===== src/rtl/ocm_noise_reader_pkg.sv =====
// Shared definitions for the noise on-chip memory read master: default geometry,
// FSM state encoding and the tag carried alongside each in-flight read.
package ocm_noise_reader_pkg;

    localparam int OCM_DATA_W    = 64;
    localparam int OCM_ADDR_W    = 14;
    localparam int OCM_MEM_DEPTH = 8960;

    typedef enum logic [1:0] {
        ST_IDLE  = 2'd0,
        ST_RUN   = 2'd1,
        ST_DRAIN = 2'd2,
        ST_FLUSH = 2'd3
    } state_t;

    typedef struct packed {
        logic valid;
        logic last;
    } rd_tag_t;

endpackage


===== src/rtl/ocm_rd_fifo.sv =====
// Synchronous first-word-fall-through FIFO with synchronous clear, used to
// buffer words returning from the fixed-latency memory read port.
module ocm_rd_fifo #(
    parameter int WIDTH = 65,
    parameter int DEPTH = 4,
    localparam int PTR_W = $clog2(DEPTH),
    localparam int CNT_W = PTR_W + 1
) (
    input  logic             clk,
    input  logic             reset,
    input  logic             clr,
    input  logic             push,
    input  logic [WIDTH-1:0] push_data,
    input  logic             pop,
    output logic [WIDTH-1:0] head,
    output logic [CNT_W-1:0] count,
    output logic             full,
    output logic             empty
);

    logic [WIDTH-1:0] mem [DEPTH];
    logic [PTR_W-1:0] wr_ptr;
    logic [PTR_W-1:0] rd_ptr;
    logic             do_push;
    logic             do_pop;

    assign full    = (count == CNT_W'(DEPTH));
    assign empty   = (count == '0);
    assign head    = mem[rd_ptr];
    assign do_push = push && !full;
    assign do_pop  = pop && !empty;

    // NOTE: state uses non-blocking assignments so every register samples pre-edge values.
    always_ff @(posedge clk or posedge reset) begin
        if (reset) begin
            wr_ptr <= '0;
            rd_ptr <= '0;
            count  <= '0;
        end else if (clr) begin
            wr_ptr <= '0;
            rd_ptr <= '0;
            count  <= '0;
        end else begin
            if (do_push) wr_ptr <= wr_ptr + 1'b1;
            if (do_pop)  rd_ptr <= rd_ptr + 1'b1;
            case ({do_push, do_pop})
                2'b10:   count <= count + 1'b1;
                2'b01:   count <= count - 1'b1;
                default: count <= count;
            endcase
        end
    end

    // NOTE: storage is deliberately not reset; count/pointers alone decide what is valid.
    always_ff @(posedge clk) begin
        if (do_push) mem[wr_ptr] <= push_data;
    end

endmodule


===== src/rtl/ocm_noise_reader.sv =====
// Read master for the noise on-chip memory: fetches a programmed window of words
// and streams them out through a credit-managed prefetch FIFO.
module ocm_noise_reader
    import ocm_noise_reader_pkg::*;
#(
    parameter int DATA_W       = OCM_DATA_W,
    parameter int ADDR_W       = OCM_ADDR_W,
    parameter int MEM_DEPTH    = OCM_MEM_DEPTH,
    parameter int READ_LATENCY = 1,
    parameter int FIFO_DEPTH   = 4
) (
    input  logic              clk,
    input  logic              reset,
    input  logic              start,
    input  logic              abort,
    input  logic [ADDR_W-1:0] base_addr,
    input  logic [ADDR_W-1:0] num_words,
    input  logic              loop_en,
    output logic              busy,
    output logic              done,
    output logic [ADDR_W-1:0] ocm_address,
    output logic              ocm_chipselect,
    output logic              ocm_write,
    output logic [7:0]        ocm_byteenable,
    output logic [DATA_W-1:0] ocm_writedata,
    output logic              ocm_clken,
    input  logic [DATA_W-1:0] ocm_readdata,
    output logic [DATA_W-1:0] m_data,
    output logic              m_valid,
    input  logic              m_ready,
    output logic              m_last
);

    localparam int CNT_W = $clog2(FIFO_DEPTH) + 1;
    localparam int OCC_W = $clog2(FIFO_DEPTH + READ_LATENCY + 1) + 1;
    localparam int FL_W  = (READ_LATENCY > 1) ? $clog2(READ_LATENCY) : 1;

    state_t            state;
    logic [ADDR_W-1:0] base_q, num_q, issued, addr_q;
    logic [ADDR_W-1:0] eff_issued, cfg_base, cfg_num, nxt_addr;
    logic              loop_q, cs_q, last_q;
    logic              start_go, flush_go, issue, credit_ok, drain_done, tags_busy;
    logic              push, pop, clr;
    logic [FL_W-1:0]   flush_cnt;
    logic [OCC_W-1:0]  occ;
    rd_tag_t           tag_pipe [READ_LATENCY];
    logic [CNT_W-1:0]  fifo_count;
    logic              fifo_full, fifo_empty;
    logic [DATA_W:0]   fifo_head;

    assign ocm_write      = 1'b0;
    assign ocm_byteenable = 8'hFF;
    assign ocm_writedata  = '0;
    assign ocm_clken      = 1'b1;
    assign ocm_address    = addr_q;
    assign ocm_chipselect = cs_q;
    assign busy           = (state != ST_IDLE);

    // NOTE: every always_comb output gets a default first so no latch is inferred.
    always_comb begin
        tags_busy = 1'b0;
        occ       = OCC_W'(fifo_count) + OCC_W'(cs_q);
        for (int i = 0; i < READ_LATENCY; i++) begin
            tags_busy = tags_busy | tag_pipe[i].valid;
            occ       = occ + OCC_W'(tag_pipe[i].valid);
        end
    end

    // Occupancy counts the word on the bus and every tagged read, so a granted
    // read always finds a free FIFO slot when its data returns.
    assign credit_ok = !fifo_full && (occ < OCC_W'(FIFO_DEPTH));
    assign start_go  = start && !abort && (state == ST_IDLE);
    assign flush_go  = abort && (state == ST_RUN || state == ST_DRAIN);
    assign cfg_base  = (state == ST_IDLE) ? base_addr : base_q;
    assign cfg_num   = (state == ST_IDLE) ? num_words : num_q;
    assign eff_issued = ((state == ST_IDLE) || (issued == num_q && loop_q)) ? '0 : issued;
    assign issue     = (start_go || (state == ST_RUN && !abort)) &&
                       (eff_issued != cfg_num) && credit_ok;
    assign nxt_addr  = (eff_issued == '0)                      ? cfg_base :
                       (addr_q == ADDR_W'(MEM_DEPTH - 1))      ? '0       :
                                                                 addr_q + 1'b1;

    assign pop        = !fifo_empty && m_ready;
    assign clr        = flush_go || (state == ST_FLUSH);
    assign push       = tag_pipe[READ_LATENCY-1].valid && !clr;
    assign drain_done = !tags_busy && !cs_q &&
                        (fifo_empty || (fifo_count == CNT_W'(1) && pop));

    always_ff @(posedge clk or posedge reset) begin
        if (reset) begin
            state     <= ST_IDLE;
            base_q    <= '0;
            num_q     <= '0;
            loop_q    <= 1'b0;
            issued    <= '0;
            addr_q    <= '0;
            cs_q      <= 1'b0;
            last_q    <= 1'b0;
            done      <= 1'b0;
            flush_cnt <= '0;
        end else begin
            done   <= 1'b0;
            cs_q   <= issue;
            last_q <= issue && (eff_issued + 1'b1 == cfg_num);
            issued <= issue ? eff_issued + 1'b1 : eff_issued;
            if (issue) addr_q <= nxt_addr;
            case (state)
                ST_IDLE: begin
                    if (start_go) begin
                        base_q <= base_addr;
                        num_q  <= num_words;
                        loop_q <= loop_en;
                        state  <= ST_RUN;
                    end
                end
                ST_RUN: begin
                    if (flush_go) begin
                        state     <= ST_FLUSH;
                        flush_cnt <= '0;
                    end else if (issued == num_q && !loop_q) begin
                        state <= ST_DRAIN;
                    end
                end
                ST_DRAIN: begin
                    if (flush_go) begin
                        state     <= ST_FLUSH;
                        flush_cnt <= '0;
                    end else if (drain_done) begin
                        state <= ST_IDLE;
                        done  <= 1'b1;
                    end
                end
                ST_FLUSH: begin
                    if (flush_cnt == FL_W'(READ_LATENCY - 1)) state <= ST_IDLE;
                    else                                      flush_cnt <= flush_cnt + 1'b1;
                end
                default: state <= ST_IDLE;
            endcase
        end
    end

    always_ff @(posedge clk or posedge reset) begin
        if (reset) begin
            for (int i = 0; i < READ_LATENCY; i++) tag_pipe[i] <= '0;
        end else begin
            tag_pipe[0] <= '{valid: cs_q, last: last_q};
            for (int i = 1; i < READ_LATENCY; i++) tag_pipe[i] <= tag_pipe[i-1];
        end
    end

    ocm_rd_fifo #(
        .WIDTH (DATA_W + 1),
        .DEPTH (FIFO_DEPTH)
    ) u_fifo (
        .clk       (clk),
        .reset     (reset),
        .clr       (clr),
        .push      (push),
        .push_data ({tag_pipe[READ_LATENCY-1].last, ocm_readdata}),
        .pop       (pop),
        .head      (fifo_head),
        .count     (fifo_count),
        .full      (fifo_full),
        .empty     (fifo_empty)
    );

    assign m_valid = !fifo_empty;
    assign m_data  = fifo_empty ? '0 : fifo_head[DATA_W-1:0];
    assign m_last  = !fifo_empty && fifo_head[DATA_W];

endmodule

===== config.mk =====
export PLATFORM = ihp-sg13g2
export DESIGN_NAME = ocm_noise_reader
export DESIGN_NICKNAME = d
export VERILOG_FILES = /design/src/rtl/ocm_noise_reader_pkg.sv /design/src/rtl/ocm_rd_fifo.sv /design/src/rtl/ocm_noise_reader.sv
export SDC_FILE = /design/constraint.sdc
export NUM_CORES = 1
export LEC_CHECK = 0
export ABC_AREA = 1
export ABC_CLOCK_PERIOD_IN_PS = 5400
export BUFFER_PORTS_ARGS = -buffer_cell sg13g2_buf_1
export CORE_MARGIN = 25
export CORE_UTILIZATION = 60
export CTS_BUF_LIST = sg13g2_buf_8
export DETAILED_ROUTE_END_ITERATION = 10
export GPL_TIMING_DRIVEN = 1
export PLACE_DENSITY = 0.85
export SLEW_MARGIN = 20
export SYNTH_ARGS = -nofsm -noshare
export SYNTH_HDL_FRONTEND = slang
export SYNTH_SLANG_ARGS = --single-unit

===== constraint.sdc =====
create_clock -name clk -period 5.4 [get_ports clk]
set_input_delay 0.54 -clock clk [delete_from_list [all_inputs] [get_ports clk]]
set_output_delay 0.54 -clock clk [all_outputs]
set_load 0.02 [all_outputs]

-- After elaboration in Yosys (flattened, before gate mapping)
Memory sizes are Yosys's and may differ from the RTL's.
Cells that the tools add are included.
- flip-flop bits (word level): 72
- latch bits: 0
- memory bits (writable): 260
- bits in read-only memories: 0
- input bits: 98
- output and inout port bits: 157
- memories kept: 1
- add/sub/neg operators: 9
- multipliers: 0
- div/mod/pow operators: 0
- order comparisons: 1
- equality and inequality tests: 16
- shifts and indexed selects: 0
- mux-type cells: 28
- bitwise operators: 0
- reductions and logical operators: 42
- memories (memory ; words ; width ; rd ports ; clocked after Yosys merged registers in ; wr ports ; RTL line ; RTL):
    u_fifo.mem ; 4 ; 65 ; 1 ; 0 ; 1 ; ocm_rd_fifo.sv:21 ; logic [WIDTH-1:0] mem [DEPTH];
- operators with widths (kind ; count):
    $mux W14 ; 6
    $mux W64 ; 1
    $add A14 B1 Y14 const B ; 2
    $eq A14 B14 Y1 ; 2
    $mux W2 ; 10
    $logic_and A1 B1 Y1 ; 18
    $eq A14 B14 Y1 const B ; 1
    $logic_not A14 Y1 ; 1
    $ne A14 B14 Y1 ; 1
    $pmux W2 S4 ; 1
    $reduce_bool A2 Y1 ; 4
    $logic_not A1 Y1 ; 7
    $mux W1 ; 7
    $eq A2 B2 Y1 const B ; 3
    $pmux W3 S2 ; 1
    $logic_or A1 B1 Y1 ; 5
    $add A2 B1 Y2 const B ; 2
    $add A3 B1 Y4 ; 1
    $add A4 B1 Y4 ; 1
    $eq A2 B1 Y1 const B ; 2
    $lt A4 B3 Y1 const B ; 1
    $ne A2 B2 Y1 const B ; 2
    $reduce_and A2 Y1 ; 2
    $reduce_and A4 Y1 ; 1
    other kinds (14) ; 14

-- Depth between registers and ports, before layout
Gate-level depths: netlist (run 1).
- depth after elaboration: 10
- depth in mapped cells: 26

-- Cells and area by module
From an unflattened synthesis (run 1), not the netlist that was laid out.
- cell total of the unflattened synthesis: 2042
- area, all modules: 31119.9 um^2
- by module, submodules not included (module ; times used ; cells each ; area each (um^2)):
    ocm_rd_fifo ; 1 ; 1338 ; 22390.9
    ocm_noise_reader ; 1 ; 704 ; 8729.0

-- Worst setup path after synthesis (run 1)
OpenSTA, ideal clock, no wires.
- path kind: reg2reg
- start point: register issued[9]
- end point: register last_q
- library setup time: 0.118 ns
- arrival time: 1.755 ns
- required time: 5.282 ns
- slack: 3.527 ns
- cell stages (with the launch flop): 25
- clock period less this slack: 1.873 ns
- path through: dfrbpq_1 -> buf_16 -> inv_8 -> nand2_2 -> nand2_2 -> nor2_1 -> nor2b_2 -> nand3_1 -> buf_8 -> nand2_2 -> buf_4 -> nor2_2 -> xnor2_1 -> nor2_1 -> nor2b_1 -> nand2_1 -> nand2_2 -> buf_8 -> nor2_1 -> nand3_1 -> nor2_1 -> nand3_1 -> nor2b_2 -> nand2_2 -> nor2b_2
- word-level cells in the longest chain between the ends: 8
- elaborated cells between the ends (all ways): 10
- those cells by class: add/sub: 1; eq/ne: 3; mux: 1; reduce/logical: 5
- RTL lines (what ; RTL line ; RTL):
    start, declared ; ocm_noise_reader.sv:39 ; logic [ADDR_W-1:0] base_q, num_q, issued, addr_q;
    start signal, assigned ; ocm_noise_reader.sv:105 ; issued <= issue ? eff_issued + 1'b1 : eff_issued;
    $eq A14 B14 Y1 ; ocm_noise_reader.sv:76 ; assign eff_issued = ((state == ST_IDLE) || (issued == num_q && loop_q)) ? '0 : issued;
    $logic_and A1 B1 Y1 ; ocm_noise_reader.sv:76 ;
    $logic_or A1 B1 Y1 ; ocm_noise_reader.sv:76 ;
    $mux W14 (*) ; ocm_noise_reader.sv:76 ;
    parallel branches: the longest is 3 deep, another holds $add A14 B1 Y14 ; n/a ;
    $logic_and A1 B1 Y1 (*) ; ocm_noise_reader.sv:104 ; last_q <= issue && (eff_issued + 1'b1 == cfg_num);
    end signal, assigned ; ocm_noise_reader.sv:104 ;
    end, declared ; ocm_noise_reader.sv:41 ; logic loop_q, cs_q, last_q;
Mark *: on every way between the ends.
A chain may end at the register's enable or synchronous reset.

-- Final worst setup path (run 1)
- start point: register u_fifo.rd_ptr[0]
- end point: output port m_data[42]
- word-level cells in the longest chain between the ends: 2
- RTL lines (what ; RTL line ; RTL):
    start, declared ; ocm_rd_fifo.sv:23 ; logic [PTR_W-1:0] rd_ptr;
    start signal, assigned ; ocm_rd_fifo.sv:45 ; if (do_pop) rd_ptr <= rd_ptr + 1'b1;
    $mem_v2 Z4 W65 ; n/a ;
    $mux W64 ; ocm_noise_reader.sv:168 ; assign m_data = fifo_empty ? '0 : fifo_head[DATA_W-1:0];
    end, declared ; ocm_noise_reader.sv:28 ; output logic [DATA_W-1:0] m_data,
No other way between the ends.

==> impl_summary.md, run 1 <==
Status
The flow ran to the end, and the final reports show no timing, DRC or antenna violations.

Synthesis
The synthesized design contains 331 register bits. Synthesis handed over a netlist of 2,125 instances. The sequential share of the synthesized area is 52.0%. The most common cell in the synthesized netlist is o21ai_1. The most used flip-flop cell after synthesis is dfrbpq_1. For this run, the number of Yosys warnings is 1. The cell type contributing the most total cell area after synthesis is dfrbpq_1. In this run the mean area of a mapped cell was 14.7 sq um.

The number of unique standard cell types used by synthesis is 32. The top cell type by area accounts for 52.0% of the synthesized area. The commonest cells after synthesis are o21ai_1 (381), nand2_1 (353), dfrbpq_1 (331), buf_1 (206), inv_1 (194). The netlist area before placement is 31,200 sq um.

Sorting the synthesized cells by area gives the leading types as dfrbpq_1 (52%), o21ai_1 (11%), nand2_1 (8.2%).

CTS
After clock tree synthesis, the repair step resized 0 gates. The count of hold-fix buffers inserted at cts is 0. Clock tree synthesis selected as its root buffer the cell buf_8. TritonCTS built the clock tree. The H-tree generated during clock tree synthesis spans 3 levels. The number of setup buffers added after CTS is 0. The clock insertion delay at the later pin of the skew report is 0.30 ns. The number of sinks on the clock net is 331. Counting the buffers created by CTS gives 51.

Clock-pin slew was measured on the worst setup and hold paths at 0.03 ns. The clock passes through at most 3 buffers.

Route
In this run the remaining antenna-violating nets after routing total 0. Detailed routing placed a total of 2.25 mm of wire on Metal4. In the final routing, the length of wire on Metal2 measures 33.6 mm. The average wire per cell in the routed design is 23.2 microns. The first detailed-routing pass ran for 5 iterations. The wire length on Metal3 is 25.7 mm. The via count is 14,800. Wires add up to 61.6 mm. The number of remaining DRC errors is 0. The vias per cell is 5.55. The initial detailed-routing violation count is 946.

Setup path
Data arrives at the worst endpoint at 2.22 ns. The largest fanout on the critical path is 8. Data on the critical path is required at its endpoint by 4.86 ns. The endpoint of the worst register-to-register path is last_q. The worst register-to-register path begins at state[1]. For the worst flop-to-flop path, the logic depth is 21. Across all register-to-register paths, the minimum setup slack is 2.67 ns. The kind of critical path is reg2out.

The type of origin of the critical path is a register. STA classifies the critical path endpoint as an output pin.

Finish
The final core utilization is 70.5%. In the final layout, the share of cells above drive strength 1 is 4.06%. The fill cell total of the finished layout is 2,429. The repair_antennas step left the layout with diodes totalling 0. Relative to the synthesized area, the layout overhead comes to 14.6%. The net total in the final layout is 2,751.

Placed design
The routability congestion estimate from global placement is 0.551. Detailed placement ended at an HPWL of 49.6 mm. The number of input and output port buffers inserted is 180. OpenSTA, run right after detailed placement, puts the worst setup slack at 2.77 ns.

STA
In the post-route analysis, the smallest setup slack over all paths is 2.64 ns. Between clock sinks in the finished design, the worst skew comes to 0.0139 ns. Setup repair after global routing left no endpoint under its margin. For the finished layout, the period the worst path requires is 2.76 ns. The transition at the pin with the smallest max-transition slack is 0.345 ns. The worst hold-check slack is 0.195 ns. The total of endpoints with negative setup slack in the final report is 0. The top achievable clock speed is 362 MHz. The count of endpoints failing hold in the final timing report was 0. The number of max-slew violations in the final report came to 0. Headroom to the max-slew limit came out at 86.3%.

The max-fanout violation count is 0. The setup TNS after final layout is 0 ns. The final worst-path cycle share is 51.1%.

Job
The number of max-capacitance violations reported is 0.

Power
The overall power of the completed layout is 9.37 mW. For this design the ratio of total power to cell area is 262 nW/um^2. The maximum vdd drop is 4440 uV. For this design the static power due to leakage is 1120 nW.

GRT
The global-route wire length before repair is 95.7 mm. Global routing used 10.2% of the available tracks. The total congestion overflow after global routing is 0. The initial antenna violation count is 0. Entering global routing, the biggest net connects 9 pins. The via count of the first global-routing pass is 14,700.

Min path
The startpoint identified for the worst hold timing path is last_q. The terminating pin of the worst hold path is tag_pipe[0]. Counting instances, the worst hold path has a depth of 0.

The class of the most critical hold timing path is reg2reg.

Die
In this run the standard cell core region covers 50,700 sq um. The die outline area is 77,300 sq um. Row generation in the floorplan step produced 59 rows. Once the floorplan was initialized, standard cells occupied 61.5% of the core. Across the placement rows, the number of tap cells is 0. During I/O placement, the number of pins put on the boundary was 255.

The floorplan step set the die height to 278 microns. The die outline width is 278 microns.
## worst max-delay path, cell delays in order, from the launching register on
cell      delay (ns)
dfrbpq_1        0.25
inv_1           0.18
buf_1           0.22
buf_1           0.21
buf_1           0.17
buf_1           0.16
buf_1           0.16
buf_1           0.19
a21oi_1         0.10
o21ai_1         0.05
a21oi_1         0.09
buf_1           0.15
## kinds of logic after synthesis
family                 synth area share [%]
AND/OR/NAND/NOR                        19.2
buffers and inverters                  9.97
XOR/XNOR                               1.86
flip-flops                             52.0
other                                0.0465
AO/OA/AOI/OAI                          16.6
multiplexers                          0.407
## cell type report
class	instances	area (sq um)	area share [%]
sequential	331	16200	45.3
multi-input combinational	1351	11900	33.2
timing repair buffer	374	2710	7.59
tie	334	2420	6.78
clock buffer	57	1340	3.76
inverter	210	1200	3.35
clock inverter	1	10.9	0.0304
## layout by cell type (no fill, tap or decap), drive strengths merged
| cell | n |
|---|---|
| buf | 431 |
| o21ai | 381 |
| nand2 | 368 |
| dfrbpq | 331 |
| tiehi | 269 |
| inv | 211 |
| a21oi | 188 |
| nand2b | 141 |
| nand3 | 99 |
| nor2 | 88 |
| tielo | 65 |
| xnor2 | 31 |
| nor3 | 14 |
| nor2b | 13 |
| xor2 | 9 |
| mux2 | 7 |
| nand4 | 6 |
| nor4 | 3 |
| and2 | 1 |
| a21o | 1 |
| or2 | 1 |
## layer usage
metal	vias to the layer above	GRT usage, %	share of wire [%]
Metal4	4	0.200	3.6
Metal5	-	0	0.049
Metal3	432	15.5	42
Metal2	6581	26.0	55
Metal1	7745	-	-
## sequential cells by signal, indices dropped and copies added (netlist names)
| name | flops |
|---|---|
| u_fifo.mem | 260 |
| base_q | 14 |
| issued | 14 |
| num_q | 14 |
| ocm_address | 14 |
| u_fifo.count | 3 |
| state | 2 |
| u_fifo.rd_ptr | 2 |
| u_fifo.wr_ptr | 2 |
| done | 1 |
| last_q | 1 |
| loop_q | 1 |
| ocm_chipselect | 1 |
| tag_pipe | 1 |
| tags_busy | 1 |
## through the flow
step / cell area (sq um) / cells
floorplan: 33600 / 2457
global placement: 34400 / 2600
detailed placement: 34400 / 2600
CTS: 35800 / 2658
global route: 35800 / 2658
finish: 35800 / 2658
## how the worst max path moves through the flow
stage | slack (ns) | startpoint | cells past startpoint | end
6_report | 2.64 | u_fifo.rd_ptr[0] | 11 | m_data[42]
4_1_cts | 2.58 | u_fifo.rd_ptr[0] | 11 | m_data[37]
5_1_grt | 2.37 | u_fifo.rd_ptr[0] | 11 | m_data[37]
3_3_place_gp | 2.86 | state[0] | 21 | last_q
3_5_place_dp | 2.77 | state[1] | 21 | last_q
2_1_floorplan | 3.41 | reset | 1 | base_q[0]
## power breakdown
| part | switching (mW) | internal, mW | total (mW) |
|---|---|---|---|
| Combinational | 1.90 | 1.07 | 2.96 |
| Sequential | 0.344 | 4.67 | 5.01 |
| Clock | 0.611 | 0.778 | 1.39 |
(Power assumes the default switching activity.)
==> run 2, diff against run 1 <==
Settings changed: ABC_AREA 1 to 0, ABC_CLOCK_PERIOD_IN_PS 5400 to 2400, CORE_UTILIZATION 60 to 53, PLACE_DENSITY 0.85 to 0.79.
Clock period 5.4 ns to 2.4 ns, I/O delays scaled along.
==> run 2 against run 1 <==
- clock power grew 120%
- combinational power grew 140%
- total power grew 130%
- first-iteration DRC count shrank 41%
- register-to-register slack lost 2.5 ns
- global-route usage shrank 1.2 points
- hold slack lost 0.069 ns
- utilization shrank 8.9 points
- sequential share of layout area grew 0.42 points
- critical endpoint is now last_q
- highest routed layer unchanged
==> impl_summary.md, run 2 <==
Status
The run finished with clean final reports.

STA
The worst setup margin is 0.170 ns. The worst path uses 92.9% of the clock period. The number of max-slew violations in the final report is 0. The clock arrives with 0.0107 ns of skew. The setup TNS after final layout is 0 ns. The total of endpoints with negative setup slack in the final report is 0. The count of endpoints failing hold in the final timing report is 0. The max-fanout violation count is 0. The time the final worst path needs with I/O delays and setup is 2.23 ns. Timing would allow up to 448 MHz. Headroom to the max-slew limit came out at 74.3%. Setup repair after global routing left no endpoint under its margin. For the pin with the worst max-slew slack, the measured transition is 0.645 ns.

Die
The design received a total of 0 well taps at floorplan. The die is 292 microns tall. From left edge to right edge, the die measures 292 microns.

Pin placement for this block handled 255 I/O pins. The initial utilization of the core area, before any placement, comes to 54.1%. The core region is 57,500 sq um. The floorplan has 63 rows. The die outline area is 85,500 sq um.

Setup path
Counting cells, the worst reg-to-reg path comes to 10. The type of element capturing the critical path is a register. The critical-path cell with the highest stage delay is nor3_1. The endpoint identified for the worst register-to-register timing path is last_q. The biggest cell delay along the critical path is 0.55 ns. The kind of critical path is reg2reg.

The arrival time of data at the critical path endpoint is 2.38 ns. The slack of the worst reg-to-reg path is 0.17 ns. STA puts the critical path data required time at 2.55 ns. The worst register-to-register path begins at issued[5].

The critical path contains buffers and inverters numbering 2 combined. The type of origin of the critical path is a register. The signal on the critical path passes through buf_1 -> inv_1 -> nor3_1 -> xnor2_1 -> nand2b_1 -> a21oi_1 -> a221oi_1 -> a221oi_1 -> nand4_1 -> nor3_1.

On the critical path the largest part of the delay comes from simple AND/OR/NAND/NOR gates. Along the worst path, the maximum fanout reaches 8.

Synthesis
The mean instance size in the synthesized netlist is 21.8 sq um. Synthesis produced 1,428 cells. By area the synthesized netlist is led by dfrbpq_1 (52%), mux2_1 (18%), mux4_1 (8.0%).

The netlist area before placement is 31,100 sq um. The sequential share of the synthesized area is 52.1%. The most frequent cell after synthesis is dfrbpq_1. For this run, the number of Yosys warnings is 1.

The synthesized netlist contains 39 unique library cells. By count the netlist is led by dfrbpq_1 (331), mux2_1 (311), buf_1 (151), nor2b_1 (80), mux4_1 (65). The largest total area in the synthesized netlist belongs to dfrbpq_1. The synthesized design contains 331 register bits.

The area share of the leading cell type in the synthesized netlist is 52.1%. The predominant post-synthesis flop cell is dfrbpq_1.

CTS
The depth of the CTS H-tree is 3. The clock transition time at the flip-flop clock pins of the worst setup and hold paths is 0.03 ns. The maximum buffer depth of the clock tree is 3. TritonCTS built the clock tree. The clock drives 331 sinks. The number of setup buffers added after CTS is 0. In this run, post-CTS hold repair placed 0 buffers. The number of clock buffers added by TritonCTS is 51. The tree is rooted in a buf_8. The clock reaches the later pin of the worst-skew pair after 0.29 ns.

Route
The post-route antenna net violation count is 0. After detailed routing, the average wire length per cell comes to 30.5 microns. Detailed routing inserted a total of 11,400 vias. Using the TritonRoute via totals, the vias-per-cell ratio works out to 5.87. The post-detailed-routing wire length is 59.3 mm. The initial detailed-routing violation count is 559. The total iterations of the first detailed-routing run is 4.

After detailed routing, the number of remaining DRC violations is 0.

Placed design
Port buffering added 180 buffers. The routability congestion estimate from global placement is 0.574. The HPWL after detailed placement is 47.2 mm.

Before CTS, the worst setup slack after placement is 0.184 ns.

GRT
The pin count of the biggest net entering global routing is 9. The total congestion overflow after global routing is 0. The global routing usage summed across all routing layers is 8.95%. The initial antenna violation count is 0.

The global-route wire length before repair is 90.0 mm. The via count of the first global-routing pass is 12,300.

Finish
The leading cell type in the layout, fill and taps excluded is dfrbpq_1. At the end of the flow, the number of nets in the layout was 2,039. Counting flops per register, the top entry is u_fifo.mem. The flip-flop count of the largest register, all copies and words added is 260. The post-synthesis to final-layout area growth is 13.9%. Leaving out fill and tap cells, the most frequent cells in the layout are dfrbpq_1 (331), mux2_1 (311), buf_1 (308). The share of final-layout standard cells stronger than drive strength 1 is 5.18%. At the end of the flow the core is filled with cells to 61.7%. The number of diodes added for antenna fixing is 0. After filler insertion, the fill cell instance count of the layout stands at 2,775.

Min path
The worst hold path terminates at loop_q. The start point of the worst min-delay path is loop_en. The min-delay analysis places its worst path in the category in2reg. Along the worst hold path, the cell count comes to 3.

Power
The ratio of total power to cell area is 617 nW/um^2. The design draws 21.9 mW. The maximum vdd drop is 12,900 uV. Summed over all cells, the static leakage comes to 1600 nW.

Job
The number of max-capacitance violations reported is 0.
run 2: cells by family after synthesis:
| logic type | Yosys count | share of synthesized area [%] |
|---|---|---|
| flops | 331 | 52.1 |
| other cells | 2 | 0.0466 |
| mux | 376 | 26.1 |
| buf+inv | 243 | 6.89 |
| simple gates | 306 | 8.92 |
| compound gates | 140 | 4.57 |
| xor+xnor | 30 | 1.40 |
run 2: how the worst max path moves through the flow:
| stage | from | depth (start not counted) | end |
|---|---|---|---|
| floorplan | num_q[2] | 15 | ocm_address[11] |
| global placement | state[0] | 13 | ocm_address[1] |
| detailed placement | state[0] | 13 | ocm_address[1] |
| CTS | state[0] | 11 | issued[5] |
| global route | issued[5] | 10 | last_q |
| finish | issued[5] | 10 | last_q |
run 2: final cells by class:
class / count / area, sq um / share of cell area (%)
clock buffer: 57 / 1340 / 3.79
tie: 334 / 2420 / 6.84
clock inverter: 3 / 20.0 / 0.0563
multi-input combinational: 852 / 12800 / 36.0
inverter: 41 / 254 / 0.717
sequential: 331 / 16200 / 45.7
timing repair buffer: 330 / 2430 / 6.87
run 2: worst register-to-register path, delay by kind of cell (launching register included):
family                 cells  stage delay, ns
flip-flops                 1            0.22
AO/OA/AOI/OAI              3            0.38
XOR/XNOR                   1            0.21
AND/OR/NAND/NOR            4            0.92
buffers and inverters      2            0.38
run 2: repair_timing:
item	CTS	global route
gates resized for setup	0	3
endpoints found under the hold margin	0	0
endpoints found under the setup margin	0	3
run 2: per-stage QoR:
stage,cells,instance area [sq um],hold WS [ns]
finish,1948,35500,0.126
global route,1948,35500,0.111
CTS,1948,35400,0.111
global placement,1888,34100,0.188
detailed placement,1888,34100,0.188
floorplan,1760,33500,0.184
run 2: per-layer routing:
layer / track usage [%] / vias to the layer above / routed length, microns
Metal5: 0 / - / 34
Metal4: 0.0907 / 4 / 1220
Metal1: - / 5986 / -
Metal3: 13.8 / 230 / 25200
Metal2: 22.9 / 5213 / 32900
run 2: power by group:
group          internal, mW  switching (mW)
logic                  3.78            3.28
registers              10.8           0.918
clock network          1.75            1.36
==> run 3, diff against run 2 <==
Settings changed: CTS_BUF_LIST sg13g2_buf_8 to sg13g2_buf_2.
==> run 3 against run 2 <==
- wire length up 4.7%
- critical path type unchanged
- worst setup slack worse by 0.016 ns
- via count up 5.7%
- clock skew up 0.034 ns
- the flow now finishes with violations (max-fanout violations)
- flip-flop and latch count unchanged
- clock power down 23%
- critical path depth unchanged
- utilization up 2.5 points
- maximum frequency down 0.73%
- global-route usage up 0.43 points
==> impl_summary.md, run 3 (synthesized netlist as in run 2, its figures left out) <==
Placed design
The half-perimeter wire length after detailed placement is 47.2 mm. Buffers placed on the I/O ports in this run total 180. The routability congestion estimate from global placement is 0.574. In this run the cell area measured after placement is 34,100 sq um.

CTS
Counting the buffers created by CTS gives 98. The number of setup buffers added after CTS is 0. The later pin in the worst-skew pair is clocked with a latency of 0.51 ns. The depth of the CTS H-tree is 4. The tree built by TritonCTS fans out to 331 sinks. The clock root buffer is buf_2. Clock-pin slew was measured on the worst setup and hold paths at 0.06 ns. TritonCTS built the clock tree. The longest clock path from root to sink contains 3 buffers.

Finish
The library cells used most frequently in the layout, excluding fill and tap cells, are dfrbpq_1 (331), mux2_1 (311), buf_1 (307). Fill cells in the final layout number 2,698. Once layout is done, the placed cells without fillers occupy 36,900 sq um. The final layout contains 2,181 nets. The post-route netlist has 7.58% of its cells at a drive strength greater than 1. The library cell used most frequently in the layout, excluding fill and tap cells, is dfrbpq_1.

The area growth from synthesis to layout is 18.6%. The largest register by flop count is u_fifo.mem. The flip-flop count of the largest register, all copies and words added is 260. The number of diodes added for antenna fixing is 0.

Setup path
The kind of critical path is reg2reg. The number of cells on the worst reg-to-reg path is 10. The cell family contributing the most delay on the critical path is simple AND/OR/NAND/NOR gates. STA classifies the critical path startpoint as a register. At the worst endpoint, the arrival time is 2.59 ns. The worst register-to-register path begins at issued[5]. Traced cell by cell, the critical path runs through buf_1 -> inv_1 -> nor3_1 -> xnor2_1 -> nand2b_1 -> a21oi_1 -> a221oi_1 -> a221oi_1 -> nand4_1 -> nor3_1. For this run, the slowest stage of the critical path takes 0.55 ns.

The number of buffers and inverters on the critical path is 2. At the worst endpoint, the required time is 2.75 ns. Of all nets on the critical path, the largest fanout is 8. The slack of the worst reg-to-reg path is 0.15 ns. For this design, the slowest cell found on the critical path is nor3_1. The type of element capturing the critical path is a register.

The worst register-to-register path ends at last_q.

STA
In the final timing run, aggregate negative setup slack is 0 ns. Setup repair after global routing left no endpoint under its margin. In the finished design, the share of the clock period the worst path needs comes to 93.6%. Setup violations remaining at the end of the flow were counted as 0. The time the final worst path needs with I/O delays and setup is 2.25 ns. The count of endpoints failing hold in the final timing report is 0. The max-fanout violation count was 1. Static timing analysis puts the maximum clock frequency at 445 MHz.

The worst pin sits at a relative slew slack of 74.3%. The transition at the pin with the smallest max-transition slack is 0.645 ns. The number of max-slew violations in the final report is 0. The final worst clock skew is 0.0443 ns.

Status
The run finished, with violations left. The checks that failed: max-fanout violations.

Route
After detailed routing, the number of vias per cell comes to 5.65. Dividing the detail-routed wire length by the instance count gives 29.1 microns. Detailed routing inserted a total of 12,100 vias. The first detailed-routing pass took 5 iterations. The number of remaining DRC errors is 0. The post-route antenna net violation count is 0. The initial detailed-routing violation count is 656. The final layout contains routed wiring with a total length of 62.1 mm.

GRT
The total congestion overflow after global routing is 0. The first global-routing pass estimated 94.6 mm of wire. In the global route stage, overall resource usage came out at 9.38%. The pin count of the biggest net entering global routing is 17.

The via count of the first global-routing pass is 13,000. The initial antenna violation count is 1.

Power
The ratio of total power to cell area is 576 nW/um^2. For this design the static power due to leakage is 1520 nW. The maximum vdd drop is 6870 uV.

Die
The total area inside the core boundary comes to 57,500 sq um. In this run the horizontal extent of the chip is 292 microns. Once the floorplan was initialized, standard cells occupied 54.1% of the core. The count of inserted tapcells is 0. The floorplan has 63 rows.

The floorplan step defined a die boundary enclosing 85,500 sq um. The number of primary I/O pins is 255. The die height is 292 microns.

Job
The tool flagged a number of max-cap violations equal to 0.

Min path
In this run the worst hold path is classified as in2async.
run 3: changes by cell type in the layout (fill, tap and decap cells not counted), sizes merged:
cell	change
buf	+56
inv	+38
dlygate4sd3	+95
run 3: worst max path at each step:
| stage | startpoint | endpoint | cells after the start |
|---|---|---|---|
| 3_5_place_dp | state[0] | ocm_address[1] | 13 |
| 2_1_floorplan | num_q[2] | ocm_address[11] | 15 |
| 6_report | issued[5] | last_q | 10 |
| 3_3_place_gp | state[0] | ocm_address[1] | 13 |
| 4_1_cts | state[0] | ocm_address[1] | 13 |
| 5_1_grt | u_fifo.count[0] | m_data[40] | 8 |
run 3: cell type report:
class | count | area (sq um) | area share (%)
Clock buffer | 113 | 1030 | 2.78
Sequential cell | 331 | 16200 | 43.9
Clock inverter | 41 | 241 | 0.654
Tie cell | 334 | 2420 | 6.57
Multi-Input combinational cell | 852 | 12800 | 34.6
Inverter | 41 | 254 | 0.688
Timing Repair Buffer | 425 | 3990 | 10.8
run 3: worst reg2reg max path, stage delays in order, from the launching register on:
cell and delay [ns]:
dfrbpq_1 0.23, buf_1 0.19, inv_1 0.19, nor3_1 0.55, xnor2_1 0.21, nand2b_1 0.09
a21oi_1 0.08, a221oi_1 0.12, a221oi_1 0.18, nand4_1 0.18, nor3_1 0.11
run 3: timing repair:
item | in CTS | in global routing
resized for setup | 0 | 4
hold buffers | 94 | 1
endpoints found under the setup margin | 0 | 11
hold endpoints to repair | 283 | 1
run 3: power by group:
part | total, mW | switching, mW | internal (mW)
logic | 7.21 | 3.34 | 3.87
clock network | 2.41 | 1.43 | 0.974
registers | 11.6 | 0.934 | 10.7
total | 21.3 | 5.71 | 15.6
run 3: per-layer routing:
layer | wire, microns | up-vias | track usage (%)
Metal5 | 43 | - | 0
Metal4 | 1430 | 4 | 0.0907
Metal3 | 25900 | 279 | 14.2
Metal2 | 34700 | 5502 | 24.3
Metal1 | - | 6294 | -
run 3: metrics by stage:
stage | hold WS (ns) | power, mW | cells | setup WS, ns | util, %
after floorplan | 0.184 | 17.2 | 1760 | 0.555 | -
after global placement | 0.188 | 18.6 | 1888 | 0.230 | 59.3
after detailed placement | 0.188 | 18.8 | 1888 | 0.184 | 59.3
after CTS | 0.0545 | 21.3 | 2136 | 0.147 | 64.1
after global routing | 0.0133 | 22.3 | 2137 | 0.0149 | 64.2
final | 0.0801 | 21.3 | 2137 | 0.153 | 64.2
